--- config.mk ---
export PLATFORM = ihp-sg13g2
export DESIGN_NAME = intmatmul_seq_engine
export DESIGN_NICKNAME = d
export VERILOG_FILES = /design/src/rtl/intmatmul_seq_engine.sv
export SDC_FILE = /design/constraint.sdc
export NUM_CORES = 1
export LEC_CHECK = 0
export BUFFER_PORTS_ARGS = -buffer_cell sg13g2_buf_2
export CORE_MARGIN = 20
export CORE_UTILIZATION = 32
export DETAILED_ROUTE_END_ITERATION = 8
export PLACE_DENSITY = 0.52
export RECOVER_POWER = 100
export REMOVE_ABC_BUFFERS = 1
export SYNTH_ARGS = -nofsm -noshare
export SYNTH_HDL_FRONTEND = slang
export SYNTH_SLANG_ARGS = --single-unit
--- constraint.sdc ---
create_clock -name Clk -period 2.3 [get_ports Clk]
set_input_delay 0.575 -clock Clk [delete_from_list [all_inputs] [get_ports Clk]]
set_output_delay 0.575 -clock Clk [all_outputs]
set_load 0.02 [all_outputs]
--- src/rtl/intmatmul_seq_engine.sv ---
// Sequential matrix-vector multiply: one MAC per cycle over snapshotted operands,
// Start/Busy/Done handshake with synchronous Abort.
//   state | meaning
//   sIdle | waiting for Start; operands not yet captured
//   sMac  | one product per cycle, row r / column k
//   sDone | one-cycle Done pulse, all rows valid
module intmatmul_seq_engine #(
   parameter int pVectorSize = 4,
   parameter int pWordSize   = 4
) (
   input  logic                                       Clk,
   input  logic                                       Reset,
   input  logic                                       Start,
   input  logic                                       Abort,
   input  logic [pVectorSize*pWordSize-1:0]             vectorInput,
   input  logic [pVectorSize*pVectorSize*pWordSize-1:0] matrixInput,
   output logic                                       Busy,
   output logic                                       Done,
   output logic [pVectorSize*pWordSize-1:0]             cOutput
);

   localparam int CW = (pVectorSize > 1) ? $clog2(pVectorSize) : 1;
   localparam logic [CW-1:0] LAST = CW'(pVectorSize - 1);

   typedef enum logic [1:0] {sIdle, sMac, sDone} state_t;

   state_t state, stateNext;
   logic launch, macStep;

   logic [pVectorSize*pWordSize-1:0]             vecSh;
   logic [pVectorSize*pVectorSize*pWordSize-1:0] matSh;
   logic [CW-1:0]                                rowIdx, colIdx;
   logic [pWordSize-1:0]                         acc, mElem, vElem, prod, sum;

   always_ff @(posedge Clk or negedge Reset) begin
      if (!Reset) state <= sIdle;
      else        state <= stateNext;
   end

   always_comb begin
      stateNext = state;
      Busy      = 1'b0;
      Done      = 1'b0;
      launch    = 1'b0;
      macStep   = 1'b0;
      case (state)
         sIdle: begin
            // Abort wins over a simultaneous Start
            if (Start && !Abort) begin
               launch    = 1'b1;
               stateNext = sMac;
            end
         end
         sMac: begin
            Busy = 1'b1;
            if (Abort) begin
               stateNext = sIdle;
            end else begin
               macStep = 1'b1;
               if (colIdx == LAST && rowIdx == LAST) stateNext = sDone;
            end
         end
         sDone: begin
            Busy      = 1'b1;
            Done      = 1'b1;
            stateNext = sIdle;
         end
         default: stateNext = sIdle;
      endcase
   end

   assign mElem = matSh[(int'(rowIdx) * pVectorSize + int'(colIdx)) * pWordSize +: pWordSize];
   assign vElem = vecSh[int'(colIdx) * pWordSize +: pWordSize];
   assign prod  = mElem * vElem;
   assign sum   = acc + prod;

   always_ff @(posedge Clk or negedge Reset) begin
      if (!Reset) begin
         vecSh   <= '0;
         matSh   <= '0;
         rowIdx  <= '0;
         colIdx  <= '0;
         acc     <= '0;
         cOutput <= '0;
      end else if (launch) begin
         vecSh  <= vectorInput;
         matSh  <= matrixInput;
         rowIdx <= '0;
         colIdx <= '0;
         acc    <= '0;
      end else if (macStep) begin
         if (colIdx == LAST) begin
            cOutput[int'(rowIdx) * pWordSize +: pWordSize] <= sum;
            acc    <= '0;
            colIdx <= '0;
            if (rowIdx != LAST) rowIdx <= rowIdx + 1'b1;
         end else begin
            acc    <= sum;
            colIdx <= colIdx + 1'b1;
         end
      end
   end

endmodule
# --- Word level (Yosys, flattened, before mapping) ---
# Index checks and enable logic that the tools add are counted.
totals:
  regBits: 106
  latchBits: 0
  ram_bits: 0
  romBits: 0
  inputBits: 84
  out_inout_bits: 18
  word_cells: 57
  mem_count: 0
classes:
  add_sub_neg: 5
  multipliers: 1
  div: 0
  order_cmp: 0
  eq_ne: 7
  shift: 4
  muxes: 21
  bitwise: 1
  n_reduce_logical: 11
op_table:
  columns: ["op", "n"]
  rows:
  - ["$shiftx A64 B8 Y4", 1]
  - ["$neg A4 Y33", 1]
  - ["$shift A4 B33 Y16 const A", 1]
  - ["$shiftx A4 B33 Y16", 1]
  - ["$mux W2", 10]
  - ["$bwmux W16", 1]
  - ["$shiftx A16 B5 Y4", 1]
  - ["$mux W4", 3]
  - ["$eq A2 B2 Y1 const B", 3]
  - ["$mux W1", 6]
  - ["$reduce_and A3 Y1", 2]
  - ["$reduce_bool A2 Y1", 3]
  - ["$add A4 B2 Y5", 1]
  - ["$add A2 B1 Y2 const B", 2]
  - ["$add A4 B4 Y4", 1]
  - ["$mul A4 B4 Y4", 1]
  - ["$ne A2 B2 Y1 const B", 2]
  - ["$pmux W2 S2", 1]
  - ["$ne A3 B3 Y1 const B", 1]
  - ["$eq A2 B1 Y1 const B", 1]
  - ["$logic_and A1 B1 Y1", 2]
  - ["$logic_not A2 Y1", 1]
  - ["$reduce_and A2 Y1", 1]
  - ["$reduce_or A2 Y1", 1]
  - ["2 further kinds", 2]

# --- Depth between registers and ports, before layout ---
# Gate-level depths: netlist of the first run.
depth:
  word_depth: 7
  ltp_mapped: 13
  depth_no_buf: 9

# --- Least setup slack after synthesis of the first run ---
# OpenSTA, ideal clock, no wires.
synth_timing:
  path_type: "register to register"
  start: "reg rowIdx[0]"
  end: "reg cOutput[15]"
  setup_time_ns: 0.116
  arrival_time_ns: 1.713
  t_required_ns: 2.184
  setup_slack_ns: 0.471
  stages_incl_launch_ff: 13
  n_path_buf: 3
  synth_period_minus_slack_ns: 1.829
  cell_sequence: "dfrbpq_1 buf_16 buf_16 mux4_1 mux4_1 nand2_2 xnor2_1 and4_1 nor4_2 or4_1 buf_4 nor4_1 or3_1"
synth_between:
  elab_chain_cells: 6
  word_cells_on_any_way: 8
  classes_between: "3 x add/sub; 1 x mul; 3 x shift; 1 x mux"
synth_lines:
  columns: ["item", "line_no", "source"]
  rows:
  - ["start, declared", "32", "logic [CW-1:0] rowIdx, colIdx;"]
  - ["start signal, assigned", "96", "if (rowIdx != LAST) rowIdx <= rowIdx + 1'b1;"]
  - ["$add A4 B2 Y5", "72", "assign mElem = matSh[(int'(rowIdx) * pVectorSize + int'(colIdx)) * pWordSize +: pWordSize];"]
  - ["$shiftx A64 B8 Y4", "72", null]
  - ["$mul A4 B4 Y4", "74", "assign prod = mElem * vElem;"]
  - ["$add A4 B4 Y4", "75", "assign sum = acc + prod;"]
  - ["$shiftx A4 B33 Y16", "93", "cOutput[int'(rowIdx) * pWordSize +: pWordSize] <= sum;"]
  - ["$bwmux W16 (*)", "93", null]
  - ["end signal, assigned by index", "93", null]
  - ["end, declared", "19", "output logic [pVectorSize*pWordSize-1:0] cOutput"]
# Every way passes the cells marked *; elsewhere a longest branch is shown, timed or not.
# A chain may end at the register's enable or synchronous reset.

# --- Final worst setup path of the first run ---
# Same ends and word-level chain as after synthesis.

==> results of run 1 <==
==> layout by cell type (no fill, tap or decap), drive strengths merged, types with 4 or more instances in the layout <==
cell,synthesis,layout
and2,5,5
or3,10,10
nand3,9,9
dfrbpq,106,106
a221oi,5,5
nor4,14,14
a22oi,9,9
nor3,9,9
mux4,18,18
nand2,22,22
mux2,97,97
o21ai,23,23
inv,17,23
a21oi,10,10
or4,8,8
xnor2,8,8
nor2,17,17
a21o,6,6
and4,4,4
buf,38,172
==> cells in the mapped netlist <==
cell type,instances
mux4_1,18
nor2b_2,1
xor2_1,2
inv_1,17
buf_8,3
buf_16,3
nand3_1,9
nor3_2,2
and4_1,4
o21ai_1,23
nand2b_2,1
nor4_2,2
nor2b_1,2
buf_1,19
or3_1,10
a221oi_1,5
or4_1,8
nand3b_1,3
xnor2_1,8
nor3_1,7
nor2_1,17
a21oi_1,10
nor4_1,12
buf_4,4
and2_1,5
buf_2,9
nand2b_1,1
nand2_2,3
dfrbpq_1,106
a22oi_1,9
nand2_1,19
a21o_1,6
mux2_1,97
and3_1,3
==> layer usage <==
| layer | GRT usage [%] | part of all wire, % | routed length (um) | vias up |
|---|---|---|---|---|
| Metal1 | - | - | - | 2018 |
| Metal2 | 12.68 | 49 | 9709 | 1810 |
| Metal3 | 10.56 | 50 | 10070 | 40 |
| Metal4 | 0.02803 | 0.96 | 192 | 4 |
| Metal5 | 0 | 0.19 | 39 | - |
==> power by group <==
part | internal (mW) | total [mW] | switching [mW]
registers | 2.94 | 3.10 | 0.156
logic | 0.656 | 1.41 | 0.752
clock network | 1.05 | 1.58 | 0.527
==> stage by stage <==
stage / setup TNS (ns) / setup slack, ns
2_1_floorplan: -375.41 / -4.395
5_1_grt: 0 / 0.0004374
6_report: 0 / 0.1503
3_3_place_gp: 0 / 0.2346
3_5_place_dp: 0 / 0.1797
4_1_cts: 0 / 0.1719
==> area by class of cell <==
class / instances / area (um^2)
Timing Repair Buffer: 155 / 1328
Sequential cell: 106 / 5193
Inverter: 17 / 92.53
Clock inverter: 6 / 32.66
Fill cell: 1874 / 19050
Multi-Input combinational cell: 287 / 4267
Clock buffer: 17 / 749.3
==> how the worst max path moves through the flow <==
stage               slack, ns                  start  cells after the start                 endpoint
global placement         0.23  colIdx[0]$_DFFE_PN0P_                      8  cOutput[15]$_DFFE_PN0P_
floorplan               -4.39                  Start                      3     matSh[0]$_DFFE_PN0P_
global route           0.0004  rowIdx[1]$_DFFE_PN0P_                     10  cOutput[15]$_DFFE_PN0P_
detailed placement       0.18  rowIdx[0]$_DFFE_PN0P_                     11  cOutput[15]$_DFFE_PN0P_
CTS                      0.17  rowIdx[0]$_DFFE_PN0P_                     11  cOutput[15]$_DFFE_PN0P_
finish                   0.15  rowIdx[0]$_DFFE_PN0P_                     11  cOutput[15]$_DFFE_PN0P_
==> worst reg2reg max path: cells and delay by family, from the launching register on <==
kind	cells	stage delay, ns
simple gates	5	0.88
compound gates	4	0.62
buf+inv	2	0.27
flops	1	0.27
==> sequential cells by signal, indices dropped and copies added (netlist names) <==
signal	cells
cOutput	16
state	2
acc	4
colIdx	2
vecSh	16
rowIdx	2
matSh	64
==> kinds of logic after synthesis <==
group / count (synthesis) / share of synthesized area (%)
buffers and inverters: 55 / 5.753
AOI/OAI and AO/OA: 53 / 5.442
and+or+nand+nor: 109 / 11.20
muxes: 115 / 24.39
DFF: 106 / 51.77
xor gates and xnor gates: 10 / 1.447
==> summary.md, run 1 <==
| Metric | Value |
|---|---|
| Non-Filler Cell Area, Final | `11660 um^2` |
| Max-fanout violation count | `1` |
| Die area | `47110 um^2` |
| Final Critical Period | `2.150 ns` |
| Critical path, cell by cell | `buf_8 > buf_2 > nand2_2 > o21ai_1 > or4_1 > a221oi_1 > o21ai_1 > a221oi_1 > or4_1 > nor4_1 > or3_1` |
| CTS H-Tree Depth | `4` |
| Initial DRC count | `145` |
| Non-filler cells, final | `588` |
| Dpl cell area | `10920 um^2` |
| Routed len/inst | `34.03 um` |
| Total power | `6.083 mW` |
| Average vias per placed instance | `6.585` |
| Drt total wl | `20010 um` |
| GP Congestion | `0.5720` |
| CTS max path bufs | `2` |
| Placed wire-length estimate | `16270 um` |
| Top cell family by delay on the critical path | `simple AND/OR/NAND/NOR gates` |
| Final Hold Viols | `0` |
| Dominant cells by area after synthesis | `dfrbpq_1 (52%), mux2_1 (18%), mux4_1 (6.8%)` |
| Total CTS buffers | `17` |
| Slowest-stage cell, CP | `or4_1` |
| Share of cells above drive strength 1 | `19.05%` |
| Hold Crit Endpoint | `vecSh[2]$_DFFE_PN0P_` |
| Die W | `217.0 um` |
| Post-Syn Instances | `448` |
| RSZ-0062 raised after global routing | `no` |
| P_leak | `1267 nW` |
| Setup bufs post-CTS | `0` |
| MaxCap Viol Count | `0` |
| Hold depth | `2` |
| Syn-to-layout area delta | `16.28%` |
| Seq/Total Area, Yosys | `51.77%` |
| Final ANT Viol Nets | `0` |
| Max IR drop VDD | `0.009784 V` |
| Hold_sp | `vecSh[2]$_DFFE_PN0P_` |
| Rows | `46` |
| First-pass GRT wire length | `30560 um` |
| Max Freq | `465.2 MHz` |
| CP Launch Type | `flip-flop` |
| PwrDens | `521.6 nW/um^2` |
| Antenna violations before repair | `0` |
| Synthesized area | `10030 um^2` |
| Yosys reg bits | `106` |
| Failing checks | `fanout limit` |
| Core area | `30710 um^2` |
| Remaining Overflow, GRT | `0` |
| Core Util, Final | `37.97%` |
| Synth Area per Inst | `22.39 um^2` |
| Hold Path Class | `reg2reg` |
| Required @ worst endpoint | `2.48 ns` |
| Crit end category | `flip-flop` |
| Slew @ Worst Pin | `0.4576 ns` |
| Number of setup violations in the final report | `0` |
| Yosys top cell area share | `51.77%` |
| Max Clock Skew | `0.002024 ns` |
| Inst Count DP | `565` |
| Clock Pin Slew Worst Setup and Hold Paths | `0.03 ns` |
| Tap cell count | `0` |
| I/O Pins | `102` |
| Worst r2r src | `rowIdx[0]$_DFFE_PN0P_` |
| Largest net degree at the start of global routing | `17` |
| Starting Density | `32.66%` |
| R2r setup slk | `0.15 ns` |
| Die height | `217.0 um` |
| WP buf/inv | `2` |
| Drt drc | `0` |
| Routed vias | `3872` |
| Port Buffer Count | `101` |
| Hold buffer count at CTS | `0` |
| Post-CTS Resized | `0` |
| First-pass DRT Iterations | `4` |
| CTS tree | `done` |
| Fin nets | `668` |
| Antenna Cells | `0` |
| Number of global-route vias before repair | `4335` |
| Final Max Tran Viols | `0` |
| Final period utilization | `93.47%` |
| WS Path Type | `reg2reg` |
| Worst-Skew Late Latency | `0.30 ns` |
| Slew margin rel. | `81.75%` |
| CTS sink cnt | `106` |
| Synth Warn # | `1` |
| Status | `finished with violations` |
| Cell variety after synth | `34` |
| CP Max Fanout | `8` |
| GRT Util Overall | `5.774%` |
| CTS root buf | `buf_8` |
| Reg2Reg Depth | `11` |
| Synth area leader | `dfrbpq_1` |
| WHS | `0.3079 ns` |
| Critical Path AT | `2.33 ns` |
| Max stage delay on crit path | `0.30 ns` |
| Reg2reg end | `cOutput[15]$_DFFE_PN0P_` |
Note: power is estimated with default switching activity, not from simulation.
==> run 2, diff against run 1 <==
- CORE_UTILIZATION: 32 -> 40
- PLACE_DENSITY: 0.52 -> 0.62
- clock period: 2.3 -> 2.4 ns (I/O delays scaled with it)
==> run 2 against run 1 <==
Compared with the run above: the run still ends with fanout limit unresolved; final cell count shrank 0.68%; register-to-register slack is essentially flat; die area shrank 16%; flip-flop and latch count is the same; clock power shrank 4%; wire length shrank 3.0%; critical path type unchanged.
==> summary.md, run 2 (synthesis gave the netlist of run 1 again) <==
| Metric | Value |
|---|---|
| Slowest-stage cell, CP | `dfrbpq_1` |
| Total CTS buffers | `17 (unchanged)` |
| Reg2reg end | `cOutput[3]$_DFFE_PN0P_` |
| Tap cell count | `0 (unchanged)` |
| GP Congestion | `0.5258 (-8.1%)` |
| Setup bufs post-CTS | `0 (unchanged)` |
| Slew margin rel. | `84.14% (+2.4 points)` |
| Die area | `39340 um^2 (-16%)` |
| Fill cells | `1378 (-26%)` |
| Fin worst setup slack | `0.1582 ns (+0.007955 ns)` |
| First-pass DRT Iterations | `4 (unchanged)` |
| Status | `finished with violations` |
| Dpl cell area | `10850 um^2 (-0.63%)` |
| Most frequent cells in the layout | `dfrbpq_1 (106), mux2_1 (97), buf_2 (82)` |
| Port Buffer Count | `101 (unchanged)` |
| Core area | `24470 um^2 (-20%)` |
| Max IR drop VDD | `0.006285 V (-36%)` |
| Most flop-heavy register | `matSh` |
| Dpl ws | `0.1867 ns (+0.007046 ns)` |
| Max reg flops | `64 (unchanged)` |
| Number of setup violations in the final report | `0 (unchanged)` |
| Commonest non-fill, non-tap cell in the layout | `dfrbpq_1` |
| Final Max Tran Viols | `0 (unchanged)` |
| Syn-to-layout area delta | `15.50%` |
| Initial DRC count | `153 (+5.5%)` |
| Max-fanout violation count | `1 (unchanged)` |
| I/O Pins | `102 (unchanged)` |
| Sw Ratio | `23.09% (-0.51 points)` |
| Top cell family by delay on the critical path | `simple AND/OR/NAND/NOR gates` |
| R2r setup slk | `0.16 ns (about the same)` |
| Largest net degree at the start of global routing | `17 (unchanged)` |
| Worst-Skew Late Latency | `0.30 ns (about the same)` |
| Total power | `5.775 mW (-5.1%)` |
| Rows | `41 (-11%)` |
| Switch Pwr | `1.333 mW (-7.1%)` |
| Fin nets | `664 (-0.60%)` |
| Setup TNS | `0 ns (unchanged)` |
| RSZ-0062 raised after global routing | `no` |
| Cell Int Power | `4.441 mW (-4.4%)` |
| Critical path, cell by cell | `buf_2 > buf_1 > mux4_1 > nor2b_2 > or4_1 > a221oi_1 > o21ai_1 > a221oi_1 > nor4_2 > nor4_1 > or3_1` |
| CP Max Fanout | `8 (unchanged)` |
| Reg power frac | `51.4% (+0.5 points)` |
| Required @ worst endpoint | `2.58 ns (+0.10 ns)` |
| Crit end category | `flip-flop` |
| MaxCap Viol Count | `0 (unchanged)` |
| Final Hold Viols | `0 (unchanged)` |
| WS Path Type | `reg2reg` |
| Instance count on the critical path | `11 (unchanged)` |
| Clock power frac | `26.2% (+0.3 points)` |
| Non-Filler Cell Area, Final | `11580 um^2 (-0.67%)` |
| Number of global-route vias before repair | `4149 (-4.3%)` |
| CP Launch Type | `flip-flop` |
| Post-CTS Resized | `0 (unchanged)` |
| Placed wire-length estimate | `15630 um (-4.0%)` |
| CP startpoint | `rowIdx[0]$_DFFE_PN0P_` |
| Hold buffer count at CTS | `0 (unchanged)` |
| GRT Util Overall | `6.725% (+0.95 points)` |
| Drt drc | `0 (unchanged)` |
| CTS max path bufs | `2 (unchanged)` |
| Max Freq | `446.1 MHz (-4.1%)` |
| PwrDens | `498.5 nW/um^2 (-4.4%)` |
| Clock Pin Slew Worst Setup and Hold Paths | `0.03 ns (about the same)` |
| Cell seen most often among critical-path stages | `a221oi_1` |
| Max stage delay on crit path | `0.27 ns (-0.03 ns)` |
| Routed len/inst | `33.22 um (-2.4%)` |
| Drt total wl | `19400 um (-3.0%)` |
| CTS sink cnt | `106 (unchanged)` |
| Top Registers | `matSh (64), cOutput (16), vecSh (16)` |
| Share of cells above drive strength 1 | `18.49% (-0.55 points)` |
| Final Critical Period | `2.242 ns (+0.09205 ns)` |
| Average vias per placed instance | `6.521 (-0.98%)` |
| Final period utilization | `93.41% (about the same)` |
| P_leak | `883.4 nW (-30%)` |
| Starting Density | `40.98% (+8.3 points)` |
| WP buf/inv | `2 (unchanged)` |
| Slew @ Worst Pin | `0.3976 ns (-0.06007 ns)` |
| Die W | `198.4 um (-8.6%)` |
| Final ANT Viol Nets | `0 (unchanged)` |
| Hold depth | `2 (unchanged)` |
| WHS | `0.3045 ns (-0.003442 ns)` |
| Hold Crit Endpoint | `vecSh[14]$_DFFE_PN0P_` |
| Antenna Cells | `0 (unchanged)` |
| Max Clock Skew | `0.006021 ns (+0.003997 ns)` |
| Reg2Reg Depth | `11 (unchanged)` |
| Remaining Overflow, GRT | `0 (unchanged)` |
| CTS root buf | `buf_8` |
| Worst r2r src | `rowIdx[0]$_DFFE_PN0P_` |
| Hold_sp | `vecSh[14]$_DFFE_PN0P_` |
| First-pass GRT wire length | `29460 um (-3.6%)` |
| CTS tree | `done` |
| CTS H-Tree Depth | `4 (unchanged)` |
| Failing checks | `fanout limit` |
| Die height | `198.4 um (-8.6%)` |
| Logic pwr share | `22.5% (-0.7 points)` |
| Antenna violations before repair | `0 (unchanged)` |
| Routed vias | `3808 (-1.7%)` |
| Critical Path AT | `2.42 ns (+0.09 ns)` |
| Hold Path Class | `reg2reg` |
-- run 2: cell count changes in the layout (fill, tap and decap cells not counted), sizes merged --
cell / change
buf: -4
-- run 2: area by class of cell --
cell class              count  area [um^2]  area share [%]
inverters                  17        92.53          0.7988
repair buffers            151         1261           10.88
clock inverters             6        32.66          0.2819
flip-flops and latches    106         5193           44.82
multi-input cells         287         4257           36.74
clock buffers              17        749.3           6.468
-- run 2: power by group through the flow --
| stage | clock network (mW) | logic, mW | registers, mW |
|---|---|---|---|
| 2_1_floorplan | 0 | 1.02 | 2.97 |
| 3_3_place_gp | 0 | 1.27 | 2.99 |
| 3_5_place_dp | 0 | 1.31 | 2.99 |
| 4_1_cts | 1.54 | 1.31 | 2.98 |
| 5_1_grt | 1.59 | 1.43 | 3.00 |
| 6_report | 1.51 | 1.30 | 2.97 |
-- run 2: per-layer routing --
metal   share of wire, %  GRT usage, %  up-vias  routed length, um
Metal1                 -             -     2010                  -
Metal2                52         16.81     1711              10170
Metal3                45         10.77       87               8676
Metal4               2.9             0        0                553
Metal5                 0             0        -                  0
-- run 2: worst register-to-register path: cells and delay by family, from the launching register on --
| kind | cells | stage delay, ns |
|---|---|---|
| AO/OA/AOI/OAI | 3 | 0.56 |
| buffers and inverters | 2 | 0.38 |
| flip-flops | 1 | 0.27 |
| multiplexers | 1 | 0.17 |
| AND/OR/NAND/NOR | 5 | 0.73 |
-- run 2: how the worst max path moves through the flow --
stage	end	slack, ns
after floorplan	matSh[0]$_DFFE_PN0P_	-4.32
after global placement	cOutput[11]$_DFFE_PN0P_	0.26
after detailed placement	cOutput[3]$_DFFE_PN0P_	0.19
after CTS	cOutput[3]$_DFFE_PN0P_	0.15
after global routing	cOutput[7]$_DFFE_PN0P_	0.004
final	cOutput[3]$_DFFE_PN0P_	0.16
-- run 2: stage by stage --
step	cells	util (%)
floorplan	410	-
global placement	561	44.34
detailed placement	561	44.34
CTS	584	47.54
global route	584	47.33
finish	584	47.33
==> run 3, diff against run 2 <==
- CTS_BUF_LIST: not set -> sg13g2_buf_16
==> run 3 against run 2 <==
Compared with the run above: the run still ends with fanout limit unresolved; combinational power is essentially flat; sequential share of layout area shrank 0.084 points; first-iteration DRC count grew 20%; clock power is essentially flat; sequential power is essentially flat; cell area grew 0.19%; hold slack gained 0.0010 ns; largest cell class unchanged; highest routed layer is now Metal5.
==> summary.md, run 3 (synthesis gave the netlist of run 1 again) <==
| Metric | Value |
|---|---|
| Reg2Reg Depth | `11 (unchanged)` |
| CTS tree | `done` |
| Share of cells above drive strength 1 | `18.49% (unchanged)` |
| Max reg flops | `64 (unchanged)` |
| Crit end category | `flip-flop` |
| Fin nets | `664 (unchanged)` |
| Max Clock Skew | `0.005725 ns (-0.0002958 ns)` |
| CP Launch Type | `flip-flop` |
| Number of global-route vias before repair | `4157 (+0.19%)` |
| CTS root buf | `buf_16` |
| Routed len/inst | `33.27 um (+0.13%)` |
| Die height | `198.4 um (unchanged)` |
| Most flop-heavy register | `matSh` |
| Metal2 wire length | `10290 um (+1.1%)` |
| Max IR drop VDD | `0.003513 V (-44%)` |
| Remaining Overflow, GRT | `0 (unchanged)` |
| Final period utilization | `93.85% (+0.45 points)` |
| PwrDens | `500.5 nW/um^2 (+0.40%)` |
| Placed wire-length estimate | `15630 um (unchanged)` |
| Syn-to-layout area delta | `15.72%` |
| Worst-Skew Late Latency | `0.22 ns (-0.08 ns)` |
| Die area | `39340 um^2 (unchanged)` |
| Slowest-stage cell, CP | `dfrbpq_1` |
| Port Buffer Count | `101 (unchanged)` |
| Fin worst setup slack | `0.1475 ns (-0.01074 ns)` |
| Final Hold Viols | `0 (unchanged)` |
| Routed vias | `3829 (+0.55%)` |
| GRT Util Overall | `6.755% (+0.030 points)` |
| CP Max Fanout | `8 (unchanged)` |
| Metal3 Wirelength | `8712 um (+0.41%)` |
| Die W | `198.4 um (unchanged)` |
| Core area | `24470 um^2 (unchanged)` |
| Starting Density | `40.98% (unchanged)` |
| Antenna Cells | `0 (unchanged)` |
| Core Util, Final | `47.42% (+0.089 points)` |
| First-pass GRT wire length | `29490 um (about the same)` |
| Top Registers | `matSh (64), cOutput (16), vecSh (16)` |
| Critical path, cell by cell | `buf_2 > buf_1 > mux4_1 > nor2b_2 > or4_1 > a221oi_1 > o21ai_1 > a221oi_1 > nor4_2 > nor4_1 > or3_1` |
| Antenna violations before repair | `0 (unchanged)` |
| Hold Path Class | `reg2reg` |
| Max-fanout violation count | `1 (unchanged)` |
| CTS sink cnt | `106 (unchanged)` |
| I/O Pins | `102 (unchanged)` |
| Number of setup violations in the final report | `0 (unchanged)` |
| MaxCap Viol Count | `0 (unchanged)` |
| Setup TNS | `0 ns (unchanged)` |
| Hold buffer count at CTS | `0 (unchanged)` |
| P_leak | `882.5 nW (-0.10%)` |
| First-pass DRT Iterations | `4 (unchanged)` |
| Dpl ws | `0.1867 ns (unchanged)` |
| Tap cell count | `0 (unchanged)` |
| RSZ-0062 raised after global routing | `no` |
| Clock Pin Slew Worst Setup and Hold Paths | `0.03 ns (about the same)` |
| Fill cells | `1377 (-0.073%)` |
| GP Congestion | `0.5258 (unchanged)` |
| Commonest non-fill, non-tap cell in the layout | `dfrbpq_1` |
| WS Path Type | `reg2reg` |
| Slew margin rel. | `84.27% (+0.12 points)` |
| Hold depth | `2 (unchanged)` |
| Drt drc | `0 (unchanged)` |
| Metal4 wire len | `421 um (-24%)` |
| Slew @ Worst Pin | `0.3945 ns (-0.003099 ns)` |
| Total CTS buffers | `17 (unchanged)` |
| Max Freq | `443.9 MHz (-0.48%)` |
| Initial DRC count | `183 (+20%)` |
| Required @ worst endpoint | `2.50 ns (-0.08 ns)` |
| Post-CTS Resized | `0 (unchanged)` |
| Largest net degree at the start of global routing | `17 (unchanged)` |
| Average vias per placed instance | `6.557 (+0.55%)` |
| Final Critical Period | `2.253 ns (+0.01074 ns)` |
| Failing checks | `fanout limit` |
| Critical Path AT | `2.35 ns (-0.07 ns)` |
| Final ANT Viol Nets | `0 (unchanged)` |
| Final Max Tran Viols | `0 (unchanged)` |
| Status | `finished with violations` |
| CTS max path bufs | `2 (unchanged)` |
| Max stage delay on crit path | `0.26 ns (about the same)` |
| Cell seen most often among critical-path stages | `a221oi_1` |
| Drt total wl | `19430 um (+0.13%)` |
| CTS H-Tree Depth | `4 (unchanged)` |
| Rows | `41 (unchanged)` |
| Setup bufs post-CTS | `0 (unchanged)` |
| Most frequent cells in the layout | `dfrbpq_1 (106), mux2_1 (97), buf_2 (82)` |
==> run 3: cell types whose count changed in the layout (fill, tap and decap cells not counted) <==
cell | previous run | this run
buf_16 | 16 | 17
buf_8 | 2 | 1
==> run 3: critical path, delay by kind of cell (launching register included) <==
| kind | cells | cell delay (ns) |
|---|---|---|
| multiplexers | 1 | 0.17 |
| AO/OA/AOI/OAI | 3 | 0.57 |
| flip-flops | 1 | 0.26 |
| buffers and inverters | 2 | 0.38 |
| AND/OR/NAND/NOR | 5 | 0.74 |
==> run 3: cell type report <==
cell class | count | area (um^2) | area share (%)
inverter | 17 | 92.53 | 0.7972
multi-input combinational | 287 | 4257 | 36.67
clock inverter | 6 | 32.66 | 0.2814
timing repair buffer | 151 | 1261 | 10.86
clock buffer | 17 | 771.1 | 6.644
sequential | 106 | 5193 | 44.74
==> run 3: path summary, 6_finish.rpt <==
| path | start | end | slack, ns |
|---|---|---|---|
| max in group asynchronous | Reset | matSh[31]$_DFFE_PN0P_ | 1.01 |
| min in group asynchronous | Reset | matSh[57]$_DFFE_PN0P_ | 0.70 |
| worst min-delay path | vecSh[14]$_DFFE_PN0P_ | vecSh[14]$_DFFE_PN0P_ | 0.31 |
| worst max-delay path | rowIdx[0]$_DFFE_PN0P_ | cOutput[3]$_DFFE_PN0P_ | 0.15 |
| worst max register to register | rowIdx[0]$_DFFE_PN0P_ | cOutput[3]$_DFFE_PN0P_ | 0.15 |
| worst min register to register | vecSh[14]$_DFFE_PN0P_ | vecSh[14]$_DFFE_PN0P_ | 0.31 |
==> run 3: metrics by stage <==
step / hold WS [ns] / total power [mW] / area (um^2) / std cells
floorplan: 0.2784 / 3.989 / 9546 / 410
global placement: 0.2983 / 4.259 / 10850 / 561
detailed placement: 0.2977 / 4.299 / 10850 / 561
CTS: 0.3060 / 5.850 / 11660 / 584
global route: 0.3236 / 6.049 / 11610 / 584
finish: 0.3055 / 5.809 / 11610 / 584
==> run 3: report_power, final <==
| group | total [mW] | switching [mW] | internal [mW] |
|---|---|---|---|
| clock | 1.54 | 0.508 | 1.03 |
| sequential | 2.97 | 0.147 | 2.82 |
| combinational | 1.30 | 0.685 | 0.618 |
| total | 5.81 | 1.34 | 4.47 |
==> run 3: per-layer routing <==
layer   GRT usage, %  up-vias  share of wire, %
Metal1             -     2010                 -
Metal2         16.88     1735                53
Metal3         10.82       80                45
Metal4             0        4               2.2
Metal5             0        -             0.026
